[config.mk]
export PLATFORM = ihp-sg13g2
export DESIGN_NAME = boot_loader
export DESIGN_NICKNAME = d
export VERILOG_FILES = /design/src/rtl/boot_loader.sv
export SDC_FILE = /design/constraint.sdc
export NUM_CORES = 1
export LEC_CHECK = 0
export BUFFER_PORTS_ARGS = -buffer_cell sg13g2_buf_2
export CORE_MARGIN = 20
export CORE_UTILIZATION = 59
export CTS_BUF_LIST = sg13g2_buf_4 sg13g2_buf_8
export CTS_CLUSTER_DIAMETER = 120
export CTS_CLUSTER_SIZE = 6
export DETAILED_ROUTE_END_ITERATION = 10
export GPL_TIMING_DRIVEN = 0
export HOLD_SLACK_MARGIN = 0.06
export PLACE_DENSITY = 0.84
export REMOVE_ABC_BUFFERS = 1
export SLEW_MARGIN = 0
export SYNTH_ARGS = -nofsm -noshare
export SYNTH_HDL_FRONTEND = slang
export SYNTH_SLANG_ARGS = --single-unit
export TNS_END_PERCENT = 30
[constraint.sdc]
create_clock -name clk -period 1.4 [get_ports clk]
set_input_delay 0.28 -clock clk [delete_from_list [all_inputs] [get_ports clk]]
set_output_delay 0.28 -clock clk [all_outputs]
set_load 0.05 [all_outputs]
[src/rtl/boot_loader.sv]
// Framed byte-stream image loader: holds the core in reset, writes little-endian
// words to memory from address 0, checks an XOR checksum, then releases the core.
//
// state  | meaning
// S_LEN  | collecting the 4-byte little-endian word count N
// S_DATA | collecting payload bytes, one memory write per completed word
// S_CSUM | waiting for the checksum byte
// S_DONE | image accepted, core released (terminal)
// S_ERR  | length or checksum failure (terminal)
module boot_loader #(
   parameter int MEM_WORDS = 256
) (
   input  logic        clk,
   input  logic        reset,
   input  logic        in_valid,
   output logic        in_ready,
   input  logic [7:0]  in_byte,
   output logic        mem_we,
   output logic [31:0] mem_addr,
   output logic [31:0] mem_wdata,
   output logic        core_reset,
   output logic        done,
   output logic        error
);

   localparam int IW = $clog2(MEM_WORDS) + 1;

   typedef enum logic [2:0] {S_LEN, S_DATA, S_CSUM, S_DONE, S_ERR} state_t;

   state_t        state_q, state_d;
   logic [31:0]   len_q, len_d;
   logic [1:0]    byte_cnt_q, byte_cnt_d;
   logic [IW-1:0] word_idx_q, word_idx_d;
   logic [7:0]    csum_q, csum_d;
   logic [23:0]   word_q, word_d;
   logic          mem_we_q, mem_we_d;
   logic [31:0]   mem_addr_q, mem_addr_d;
   logic [31:0]   mem_wdata_q, mem_wdata_d;

   logic          active;
   logic          xfer;
   logic [31:0]   len_full;
   logic [31:0]   word_full;
   logic [31:0]   idx_next_ext;

   assign active    = (state_q == S_LEN) || (state_q == S_DATA) || (state_q == S_CSUM);
   assign in_ready  = active && !reset;
   assign xfer      = in_valid && in_ready;
   // Bytes arrive LSB first, so shift each new byte in from the top.
   assign len_full  = {in_byte, len_q[31:8]};
   assign word_full = {in_byte, word_q};
   assign idx_next_ext = {{(32-IW){1'b0}}, word_idx_q} + 32'd1;

   always_comb begin
      state_d     = state_q;
      len_d       = len_q;
      byte_cnt_d  = byte_cnt_q;
      word_idx_d  = word_idx_q;
      csum_d      = csum_q;
      word_d      = word_q;
      mem_we_d    = 1'b0;
      mem_addr_d  = mem_addr_q;
      mem_wdata_d = mem_wdata_q;
      case (state_q)
         S_LEN: begin
            if (xfer) begin
               len_d      = len_full;
               byte_cnt_d = byte_cnt_q + 2'd1;
               if (byte_cnt_q == 2'd3) begin
                  if (len_full > 32'(MEM_WORDS)) state_d = S_ERR;
                  else if (len_full == 32'd0)    state_d = S_CSUM;
                  else                           state_d = S_DATA;
               end
            end
         end
         S_DATA: begin
            if (xfer) begin
               word_d     = word_full[31:8];
               csum_d     = csum_q ^ in_byte;
               byte_cnt_d = byte_cnt_q + 2'd1;
               if (byte_cnt_q == 2'd3) begin
                  mem_we_d    = 1'b1;
                  mem_addr_d  = {{(32-IW-2){1'b0}}, word_idx_q, 2'b00};
                  mem_wdata_d = word_full;
                  word_idx_d  = word_idx_q + {{(IW-1){1'b0}}, 1'b1};
                  if (idx_next_ext == len_q) state_d = S_CSUM;
               end
            end
         end
         S_CSUM: begin
            if (xfer) state_d = (in_byte == csum_q) ? S_DONE : S_ERR;
         end
         default: ;
      endcase
   end

   always_ff @(posedge clk) begin
      if (reset) begin
         state_q     <= S_LEN;
         len_q       <= '0;
         byte_cnt_q  <= '0;
         word_idx_q  <= '0;
         csum_q      <= '0;
         word_q      <= '0;
         mem_we_q    <= 1'b0;
         mem_addr_q  <= '0;
         mem_wdata_q <= '0;
      end else begin
         state_q     <= state_d;
         len_q       <= len_d;
         byte_cnt_q  <= byte_cnt_d;
         word_idx_q  <= word_idx_d;
         csum_q      <= csum_d;
         word_q      <= word_d;
         mem_we_q    <= mem_we_d;
         mem_addr_q  <= mem_addr_d;
         mem_wdata_q <= mem_wdata_d;
      end
   end

   assign mem_we     = mem_we_q;
   assign mem_addr   = mem_addr_q;
   assign mem_wdata  = mem_wdata_q;
   assign core_reset = (state_q != S_DONE);
   assign done       = (state_q == S_DONE);
   assign error      = (state_q == S_ERR);

endmodule

## Yosys cells after proc, flatten, opt, wreduce, memory -nomap -nowiden

Cells that the tools add are included.

| storage, ports and cells | value |
|---|---|
| register bits after elaboration | 120 |
| bits in latches | 0 |
| memory bits (writable) | 0 |
| bits in read-only memories | 0 |
| input bits | 11 |
| output and inout bits | 69 |
| word-level logic and storage cells | 56 |
| memories | 0 |

| operators by class | value |
|---|---|
| $add $sub $neg | 3 |
| $mul | 0 |
| divide/modulo/power cells | 0 |
| order comparisons | 1 |
| equal/unequal tests | 14 |
| shift operators | 0 |
| mux-type cells | 11 |
| bitwise gates (word level) | 3 |
| reductions and logical operators | 15 |

Operators with widths:

| operator | count |
|---|---|
| equality test 10 x 32 -> 1 bit | 1 |
| greater-than comparator 32 x 9 -> 1 bit, second input constant | 1 |
| logical NOT 32 bit | 1 |
| 2-to-1 mux 3 bit | 8 |
| adder 9 x 1 -> 10 bit, second input constant | 1 |
| adder 9 x 1 -> 9 bit, second input constant | 1 |
| case mux 3 bit (3 select lines) | 1 |
| equality test 8 bit | 1 |
| XOR 8 bit | 1 |
| AND reduction 7 bit | 1 |
| equality test 3 x 2 -> 1 bit, second input constant | 2 |
| != test 2 x 1 -> 1 bit, second input constant | 3 |
| != test 2 bit, second input constant | 3 |
| AND reduction 2 bit | 3 |
| equality test 3 x 1 -> 1 bit, second input constant | 1 |
| equality test 3 bit, second input constant | 1 |
| logical NOT 3 bit | 1 |
| != test 3 x 2 -> 1 bit, second input constant | 1 |
| AND reduction 3 bit | 1 |
| nonzero test 3 bit | 1 |
| OR reduction 3 bit | 1 |
| adder 2 x 1 -> 2 bit, second input constant | 1 |
| equality test 2 bit, second input constant | 1 |
| logical AND 1 bit | 2 |
| other kinds (6) | 8 |

## Longest topological paths before layout

Gate-level depths: netlist of run 1.

| depth | value |
|---|---|
| depth after elaboration | 7 |
| depth in mapped cells | 11 |
| mapped depth without buffers | 7 |

## Worst setup path after synthesis of run 1

Ideal clock, no wire load.

| path | value |
|---|---|
| path kind | in2reg |
| start point | in reset |
| end point | reg word_idx_q[8] |
| library setup time | 120 ps |
| data arrival time | 1,194 ps |
| data required time | 1,280 ps |
| setup slack | 86 ps |
| stages | 10 |
| path buffers | 3 |
| cell sequence | nor2_1 and4_1 buf_8 nand3_1 buf_4 inv_4 buf_8 nand3_1 xor2_1 nor2_2 |

| on the way | value |
|---|---|
| word-level cells in the longest chain between the ends | 4 |

RTL lines:

| what | line | source |
|---|---|---|
| start, declared | 14 | `input logic reset,` |
| logical NOT 1 bit | 47 | `assign in_ready = active && !reset;` |
| logical AND 1 bit | 47 |  |
| logical AND 1 bit | 48 | `assign xfer = in_valid && in_ready;` |
| AND reduction 3 bit (no line) | n/a |  |
| end signal, assigned | 112 | `word_idx_q <= word_idx_d;` |
| end, declared | 33 | `logic [IW-1:0] word_idx_q, word_idx_d;` |

Several ways; a longest one is shown, not always the timed one.
A chain may end at the register's enable or synchronous reset.

## Final worst setup path of run 1

| path | value |
|---|---|
| start point | reg word_idx_q[1] |
| end point | reg state_q[2] |

| on the way | value |
|---|---|
| word-level cells in the longest chain between the ends | 4 |

RTL lines:

| what | line | source |
|---|---|---|
| adder 9 x 1 -> 10 bit | 52 | `assign idx_next_ext = {{(32-IW){1'b0}}, word_idx_q} + 32'd1;` |
| equality test 10 x 32 -> 1 bit | 86 | `if (idx_next_ext == len_q) state_d = S_CSUM;` |
| != test 2 x 1 -> 1 bit (no line) | n/a |  |
| AND reduction 7 bit (no line) | n/a |  |
| end signal, assigned | 109 | `state_q <= state_d;` |
| end, declared | 30 | `state_t state_q, state_d;` |

Every way passes these cells.

==> results of run 1 <==
[area by class of cell]
type,instances,area [um^2],area share
Timing Repair Buffer,153,1690,0.124
Inverter,8,74.4,0.00545
Multi-Input combinational cell,446,4050,0.297
Clock buffer,49,856,0.0628
Sequential cell,120,5890,0.432
Clock inverter,8,43.5,0.00319
Tie cell,143,1040,0.0761
[worst min-delay path, cell delays in order]
cell     delay, ns
buf_2         0.09
nand2_1       0.04
a21oi_1       0.05
[cells by family after synthesis]
group,synth area share
muxes,0.00518
and+or+nand+nor,0.221
DFF,0.559
other,0.00138
xor gates and xnor gates,0.0400
buffers and inverters,0.0654
AOI/OAI and AO/OA,0.108
[synth_stat cells (all sizes together)]
cell type / count / area share
dfrbpq: 120 / 0.56
and2: 5 / 0.0043
nor2b: 8 / 0.0072
buf: 68 / 0.061
inv: 8 / 0.0047
nand3: 7 / 0.0060
mux2: 3 / 0.0052
nor2: 25 / 0.018
nand2b: 9 / 0.0078
nor4: 13 / 0.013
tielo: 1 / 0.00069
nand4: 3 / 0.0031
nand2: 205 / 0.14
o21ai: 6 / 0.0052
nor3: 9 / 0.0078
and4: 3 / 0.0041
xor2: 22 / 0.030
tiehi: 1 / 0.00069
a22oi: 1 / 0.0010
and3: 1 / 0.0012
a21oi: 104 / 0.090
a21o: 5 / 0.0060
xnor2: 7 / 0.0097
or2: 2 / 0.0017
a221oi: 4 / 0.0055
nand3b: 1 / 0.0012
or3: 3 / 0.0036
[worst max-delay path by stage]
| stage | from | to | slack, ns | cells after the start |
|---|---|---|---|---|
| after floorplan | reset | word_idx_q[3] | -1.30 | 7 |
| after global placement | reset | word_idx_q[8] | -3.27 | 8 |
| after detailed placement | reset | mem_wdata[22] | -1.65 | 16 |
| after CTS | state_q[0] | word_idx_q[1] | -0.04 | 13 |
| after global routing | word_idx_q[1] | state_q[2] | -0.07 | 8 |
| final | word_idx_q[1] | state_q[2] | 0.02 | 8 |
[sequential cells by signal, summed over array words and instances, names as in the netlist]
name	flops
mem_we	1
len_q	32
mem_wdata	32
byte_cnt_q	2
mem_addr	9
word_q	24
word_idx_q	9
csum_q	8
state_q	3
[where the power goes]
| part | total (mW) | switching, mW | internal, mW |
|---|---|---|---|
| logic | 0.265 | 0.209 | 0.0558 |
| registers | 4.67 | 0.0102 | 4.66 |
| clock network | 2.77 | 1.06 | 1.71 |
[repair_timing]
action | in CTS | in global routing
hold buffers | 2 | 1
gates resized for setup | 80 | 21
setup endpoints to repair | 83 | 88
pin swaps | 10 | 10
setup buffers | 21 | 19
hold endpoints to repair | 2 | 1
[metal layers]
layer / GRT usage / wire [um]
Metal2: 0.269 / 12300
Metal3: 0.133 / 8650
Metal4: 0.00418 / 1530
Metal5: 0 / 13
[through the flow]
stage	util	hold WS [ns]	total power [mW]	setup TNS, ns
CTS	0.786	0.0611	7.66	-0.215
global route	0.798	0.0688	7.89	-0.445
floorplan	-	0.266	4.85	-75.59
detailed placement	0.691	0.292	4.94	-96.37
global placement	0.668	0.281	4.91	-264.11
finish	0.798	0.0764	7.70	0
==> out/results.tsv, run 1 <==
stage	metric	value	unit
critical_path	worstPathCellList	nand4_1 > buf_2 > nand2_1 > nand4_1 > a221oi_1 > buf_2 > nand2_1 > a221oi_1	
critical_path	worst-r2r-cell-count	8	
final_layout	area_growth	29.7	%
timing	relSlewSlack	0.904	
cts	cts_buffers	49	
timing	clock_skew	0.0123	ns
route	drtIter0Drc	360	
cts	root_buffer	buf_4	
synth	synth_seq_area_share	0.559	
cts	clock_latency	0.44	ns
final_layout	fin_cells	927	
pwr	power.leakage	319	nW
synth	avgSynthCellArea	16.3	um^2
cts	cts_max_level	5	
cts	cts.sinks	120	
synth	synth.distinct_cells	33	
final_layout	fin_area	13600	um^2
critical_path	cpPeakStageDelay	0.23	ns
placement	dp_slack	-1.65	ns
worst_hold_path	min_path_cells	3	
placement	hpwl	15400	um
critical_path	worst-path-buf-inv	2	
floorplanning	die_x	173	um
global_routing	grt_pass1_vias	4982	
critical_path	reg2reg_slack	0.02	ns
floorplanning	core-area	17100	um^2
placement	dpl_cell_area	11800	um^2
final_layout	diodes	0	
placement	io_buffer_count	56	
placement	gp_congestion	0.530	
route	viasPerCell	5.60	
global_routing	grt_antenna_before_repair	0	
final_layout	fill_cells	615	
timing	rsz0062_at_grt	yes	
critical_path	cp_top_family	simple AND/OR/NAND/NOR gates	
critical_path	start_kind	flop	
floorplanning	num_rows	34	
route	first_pass_iters	5	
pwr	p_per_area	564	nW/um^2
timing	min_period	1.38	ns
synth	syn_area	10500	um^2
worst_hold_path	min_path_type	in -> reg	
floorplanning	die_y	173	um
timing	final-hold-violation-count	0	
critical_path	crit_path_end_kind	flop	
floorplanning	well_tap_count	0	
final_layout	drive_above_1_share	0.189	
placement	dp.cells	829	
critical_path	arrival	1.67	ns
timing	setup_viol	0	
critical_path	path_class	reg -> reg	
floorplanning	num_io_pins	80	
worst_hold_path	min-delay-start	in_byte[3]	
timing	setup_slack	0.0166	ns
global_routing	grt_max_degree	17	
run	cap_violations	0	
cts	cts_buffer_depth	3	
timing	fmax	0.723	GHz
cts	clkTransAtPathRegs	0.04	ns
outcome	status	complete, but fails checks	
timing	drv_fanout	1	
global_routing	grt_pass1_wl	33900	um
synth	synth-seq-cells	120	
final_layout	nets	932	
floorplanning	dieArea	30100	um^2
timing	tightest_slew	0.240	ns
route	wl_per_cell	24.2	um
global_routing	track_usage	0.0974	
global_routing	grt_overflow	0	
outcome	failed_checks	fanout limit	
final_layout	most-common-layout-cells	nand2_1, tiehi, dfrbpq_1, a21oi_1, buf_2	
critical_path	crit-reg2reg-launch	word_idx_q[1]	
critical_path	cp_slowest_cell	dfrbpq_2	
timing	finalCritPeriodShare	0.988	
final_layout	final_common_cell	nand2_1	
route	vias	5193	
cts	cts_tree	done	
critical_path	r2r_end	state_q[2]	
synth	synth_cells	644	
route	ant_nets	0	
worst_hold_path	holdPathEnd	mem_wdata[27]	
pwr	vdd.ir_drop.worst	6.03	mV
floorplanning	start_util	0.615	
synth	ys_warn_count	1	
timing	drv_slew	0	
route	drcViolationCount	0	
critical_path	critPathRequiredTime	1.69	ns
route	wirelength	22500	um
critical_path	worst-path-max-fanout	6	
Power figures use the tool's default switching activity.
==> run 2: changes to the inputs <==
--- a/config.mk
+++ b/config.mk
@@ -6,7 +6,6 @@
 export NUM_CORES = 1
 export LEC_CHECK = 0
 export BUFFER_PORTS_ARGS = -buffer_cell sg13g2_buf_2
-export CORE_MARGIN = 20
 export CORE_UTILIZATION = 59
 export CTS_BUF_LIST = sg13g2_buf_4 sg13g2_buf_8
 export CTS_CLUSTER_DIAMETER = 120
==> run 2 against run 1 <==
- final area up 0.44%
- combinational power about the same
- highest routed layer unchanged
- wire length hardly changed
- count of clock-buffer cells in the layout unchanged
- largest power group unchanged
- the flow finishes with violations (fanout limit, setup timing)
==> out/results.tsv, run 2 (synthesized netlist as in run 1, its figures left out) <==
stage	metric	value	unit
final_layout	diodes	0	
route	metal2Wirelength	12200	um
final_layout	most-common-layout-cells	nand2_1, tiehi, dfrbpq_1, a21oi_1, buf_2	
pwr	p_per_area	561	nW/um^2
critical_path	cp_slowest_cell	dfrbpq_2	
final_layout	drive_above_1_share	0.214	
pwr	internal-power	6.42	mW
final_layout	final_common_cell	nand2_1	
run	cap_violations	0	
timing	min_period	1.44	ns
cts	cts_max_level	5	
timing	drv_fanout	1	
critical_path	critPathLaunch	state_q[0]	
route	vias	5296	
floorplanning	die_y	168	um
route	drcViolationCount	0	
route	viasPerCell	5.75	
cts	root_buffer	buf_4	
pwr	clkPwrFrac	0.359	
floorplanning	num_rows	34	
route	ant_nets	0	
critical_path	cpPeakStageDelay	0.19	ns
placement	io_buffer_count	56	
floorplanning	dieArea	28400	um^2
timing	finalCritPeriodShare	1.03	
timing	tightest_slew	0.254	ns
timing	final-hold-violation-count	0	
pwr	power.leakage	314	nW
timing	rsz0062_at_grt	yes	
pwr	p_sw	1.27	mW
final_layout	fill_cells	614	
placement	gp_congestion	0.502	
cts	clock_latency	0.42	ns
final_layout	fin_cells	921	
critical_path	crit-reg2reg-launch	state_q[0]	
worst_hold_path	min_path_type	in -> reg	
route	wirelength	22400	um
floorplanning	start_util	0.615	
outcome	failed_checks	fanout limit, setup timing	
timing	setup_viol	8	
timing	setup_slack	-0.0354	ns
pwr	swShare	0.165	
pwr	power_frac_comb	0.034	
timing	drv_slew	0	
timing	relSlewSlack	0.899	
critical_path	crit_path_end_kind	output port	
floorplanning	die_x	168	um
global_routing	grt_overflow	0	
final_layout	area_growth	30.3	%
timing	setup-tns-final	-0.124	ns
route	drtIter0Drc	371	
critical_path	worst-path-max-fanout	8	
outcome	status	complete, but fails checks	
global_routing	grt_max_degree	17	
global_routing	grt_antenna_before_repair	0	
critical_path	path_class	reg -> out	
route	wl_per_cell	24.4	um
route	dr_wl_metal3	8770	um
critical_path	start_kind	flop	
route	wl_metal4	1450	um
route	dr.max_layer_used	Metal5	
cts	cts_tree	done	
floorplanning	num_io_pins	80	
placement	hpwl	15000	um
floorplanning	core-area	17100	um^2
final_layout	final_core_util	0.802	
timing	fmax	0.697	GHz
placement	dp.cells	832	
timing	clock_skew	0.00751	ns
final_layout	nets	926	
critical_path	arrival	1.16	ns
cts	clkTransAtPathRegs	0.04	ns
route	first_pass_iters	4	
global_routing	track_usage	0.100	
cts	cts.sinks	120	
worst_hold_path	min-delay-start	in_byte[6]	
cts	cts_buffers	49	
critical_path	critPathRequiredTime	1.12	ns
pwr	seqPwrFrac	0.607	
pwr	vdd.ir_drop.worst	15.0	mV
global_routing	grt_pass1_wl	33100	um
cts	cts_buffer_depth	3	
critical_path	worstPathCellList	buf_1 > nand2_1 > and2_1 > buf_2	
global_routing	grt_pass1_vias	5025	
floorplanning	well_tap_count	0	
[run 2: changes by cell type in the layout (fill, tap and decap cells not counted), moves of 7 or more]
cell	previous run	this run
nand2_1	198	183
nand2_2	7	22
a21oi_1	97	90
a21oi_2	7	14
buf_2	73	66
buf_8	19	26
[run 2: power by group through the flow]
stage / Clock (mW) / Sequential (mW) / Combinational (mW)
2_1_floorplan: 0 / 4.71 / 0.137
3_3_place_gp: 0 / 4.71 / 0.200
3_5_place_dp: 0 / 4.71 / 0.226
4_1_cts: 2.74 / 4.67 / 0.232
5_1_grt: 2.96 / 4.66 / 0.286
6_report: 2.76 / 4.67 / 0.263
[run 2: cell type report]
cell class | count | area, um^2 | area share
clock inverters | 8 | 43.5 | 0.00318
tie cells | 143 | 1040 | 0.0758
clock buffers | 49 | 856 | 0.0625
repair buffers | 147 | 1660 | 0.121
flip-flops and latches | 120 | 5890 | 0.430
inverters | 8 | 58.1 | 0.00424
multi-input cells | 446 | 4150 | 0.303
[run 2: worst paths after layout]
check / to / slack (ns) / cells after the start
max: in_ready / -0.04 / 4
min: mem_wdata[30] / 0.08 / 3
max reg2reg: word_idx_q[8] / -0.03 / 11
min reg2reg: mem_wdata[10] / 0.30 / 2
[run 2: repair_timing]
item | CTS | global route
setup endpoints to repair | 104 | 78
setup buffers | 14 | 23
resized for setup | 60 | 69
pin swaps | 6 | 15
endpoints found under the hold margin | 0 | 3
hold buffers | 0 | 3
cloned | 0 | 0
[run 2: worst max-delay path: cells and delay by family, from the launching register on]
family,cells,cell delay [ns]
buffers and inverters,2,0.30
and+or+nand+nor,2,0.24
DFF,1,0.19
[run 2: layer usage]
layer / vias up / global-route usage
Metal3: 244 / 0.142
Metal1: 2596 / -
Metal2: 2452 / 0.267
Metal4: 4 / 0.00642
Metal5: - / 0
[run 2: stage by stage]
stage	hold slack [ns]	power, mW	instance area (um^2)	setup slack, ns
after CTS	0.0674	7.64	13100	-0.0671
after global routing	0.0650	7.91	13700	-0.137
after floorplan	0.266	4.85	10900	-1.30
final	0.0819	7.69	13700	-0.0354
after global placement	0.281	4.91	11400	-3.28
after detailed placement	0.291	4.94	11800	-1.58
==> run 3: changes to the inputs <==
--- a/config.mk
+++ b/config.mk
@@ -6,14 +6,13 @@
 export NUM_CORES = 1
 export LEC_CHECK = 0
 export BUFFER_PORTS_ARGS = -buffer_cell sg13g2_buf_2
-export CORE_UTILIZATION = 59
-export CTS_BUF_LIST = sg13g2_buf_4 sg13g2_buf_8
+export CORE_UTILIZATION = 52
 export CTS_CLUSTER_DIAMETER = 120
 export CTS_CLUSTER_SIZE = 6
 export DETAILED_ROUTE_END_ITERATION = 10
 export GPL_TIMING_DRIVEN = 0
 export HOLD_SLACK_MARGIN = 0.06
-export PLACE_DENSITY = 0.84
+export PLACE_DENSITY = 0.78
 export REMOVE_ABC_BUFFERS = 1
 export SLEW_MARGIN = 0
 export SYNTH_ARGS = -nofsm -noshare
==> constraint.sdc (replaced) <==
create_clock -name clk -period 1.28 [get_ports clk]
set_input_delay 0.256 -clock clk [delete_from_list [all_inputs] [get_ports clk]]
set_output_delay 0.256 -clock clk [all_outputs]
set_load 0.05 [all_outputs]
==> run 3 against run 2 <==
- the flow still finishes with violations (fanout limit, setup timing)
- power is 39% higher
- sequential power is 9.6% higher
- clock power is 89% higher
- critical path depth is 10 higher
- critical path type is now in -> reg
==> out/results.tsv, run 3 (synthesized netlist as in run 1, its figures left out) <==
stage	metric	value	unit
critical_path	r2r_end	mem_wdata[20]	
placement	dp_slack	-1.86	ns
floorplanning	well_tap_count	0	
global_routing	use_metal3	0.130	
final_layout	area_growth	40.2	%
cts	cts.sinks	120	
pwr	power_frac_comb	0.029	
route	wl_per_cell	25.6	um
pwr	seqPwrFrac	0.481	
global_routing	grt_overflow	0	
cts	cts_max_level	5	
floorplanning	num_rows	37	
critical_path	crit-reg2reg-launch	state_q[2]	
timing	setup_slack	-0.186	ns
final_layout	fin_cells	930	
pwr	swShare	0.165	
cts	cts_tree	done	
route	ant_nets	0	
pwr	clkPwrFrac	0.491	
final_layout	drive_above_1_share	0.255	
final_layout	seqCellArea	5900	um^2
critical_path	arrival	1.70	ns
timing	rsz0062_at_grt	yes	
final_layout	diodes	0	
timing	drv_fanout	1	
global_routing	use_metal4	0.000867	
timing	clock_skew	0.00825	ns
route	drcViolationCount	0	
pwr	power.leakage	450	nW
global_routing	track_usage	0.0967	
route	vias	5310	
pwr	p_per_area	723	nW/um^2
critical_path	start_kind	input port	
route	first_pass_iters	4	
critical_path	cp-endpoint	mem_wdata[20]	
final_layout	multi_input_area	4290	um^2
route	wirelength	23800	um
critical_path	worst-r2r-cell-count	12	
global_routing	grt_most_used_layer	Metal2	
global_routing	grt_pass1_wl	34700	um
critical_path	critPathRequiredTime	1.51	ns
floorplanning	start_util	0.531	
cts	clock_latency	0.37	ns
floorplanning	dieArea	31400	um^2
pwr	power	10.7	mW
placement	dpl_cell_area	11800	um^2
timing	drv_slew	0	
critical_path	crit_path_end_kind	flop	
placement	io_buffer_count	56	
critical_path	reg2reg_slack	-0.17	ns
worst_hold_path	min_path_type	in -> reg	
final_layout	nets	935	
global_routing	grt_pass1_vias	5076	
cts	cts_buffer_depth	3	
final_layout	final_core_util	0.745	
outcome	failed_checks	fanout limit, setup timing	
final_layout	fin_area	14700	um^2
timing	min_period	1.47	ns
cts	clkTransAtPathRegs	0.02	ns
timing	relSlewSlack	0.904	
floorplanning	core-area	19800	um^2
final_layout	most-common-layout-cells	nand2_1, tiehi, dfrbpq_1, a21oi_1, buf_2	
cts	cts_buffers	49	
timing	finalCritPeriodShare	1.15	
timing	final-hold-violation-count	0	
cts	root_buffer	buf_8	
timing	holdWs	0.118	ns
timing	setup-tns-final	-5.29	ns
critical_path	critPathLaunch	reset	
floorplanning	num_io_pins	80	
floorplanning	die_y	177	um
timing	setup_viol	57	
final_layout	fill_cells	755	
global_routing	grt_max_degree	17	
timing	fmax	0.682	GHz
global_routing	metal2_usage	0.273	
placement	gp_congestion	0.496	
run	cap_violations	0	
pwr	p_sw	1.76	mW
route	viasPerCell	5.71	
final_layout	final_common_cell	nand2_1	
critical_path	worst-path-max-fanout	8	
global_routing	grt_antenna_before_repair	0	
cts	cts_hold_buf	0	
placement	hpwl	15200	um
pwr	internal-power	8.89	mW
route	drtIter0Drc	387	
timing	tightest_slew	0.240	ns
outcome	status	complete, but fails checks	
floorplanning	die_x	177	um
placement	dp.cells	833	
critical_path	path_class	in -> reg	
pwr	vdd.ir_drop.worst	12.5	mV
==> run 3: routing by layer <==
layer / part of all wire / wire length, um
Metal2: 0.57 / 13500
Metal3: 0.38 / 9010
Metal4: 0.056 / 1330
Metal5: 0 / 0
==> run 3: area by class of cell <==
type                       count  share of cell area
sequential                   120               0.400
multi-input combinational    446               0.291
tie                          143              0.0704
inverter                       8             0.00492
timing repair buffer         156               0.129
clock buffer                  49               0.102
clock inverter                 8             0.00295
==> run 3: what timing repair did <==
action                     in CTS  in global routing
setup endpoints to repair     119                106
pin swaps                      13                 23
setup buffers                  16                 28
gates resized for setup        95                 92
==> run 3: worst max-delay path: stages <==
cell,delay (ns)
buf_2,0.14
buf_2,0.16
nor2_2,0.10
and4_1,0.21
buf_8,0.09
nand3_1,0.08
buf_2,0.12
buf_8,0.10
inv_16,0.04
buf_16,0.07
buf_16,0.07
buf_1,0.09
nand2_1,0.08
a21oi_1,0.08
==> run 3: power by group through the flow <==
stage	Clock, mW	Sequential (mW)	Combinational (mW)
2_1_floorplan	0	5.15	0.150
3_3_place_gp	0	5.16	0.219
3_5_place_dp	0	5.16	0.249
4_1_cts	5.22	5.12	0.264
5_1_grt	5.45	5.12	0.334
6_report	5.23	5.12	0.308
==> run 3: worst min-delay path by stage <==
stage / startpoint / to / slack [ns] / depth (start not counted)
floorplan: word_q[0] / mem_wdata[0] / 0.27 / 2
global placement: word_q[0] / mem_wdata[0] / 0.28 / 2
detailed placement: word_q[0] / mem_wdata[0] / 0.29 / 2
CTS: in_byte[4] / mem_wdata[28] / 0.11 / 3
global route: in_byte[2] / mem_wdata[26] / 0.10 / 3
finish: in_byte[3] / mem_wdata[27] / 0.12 / 3
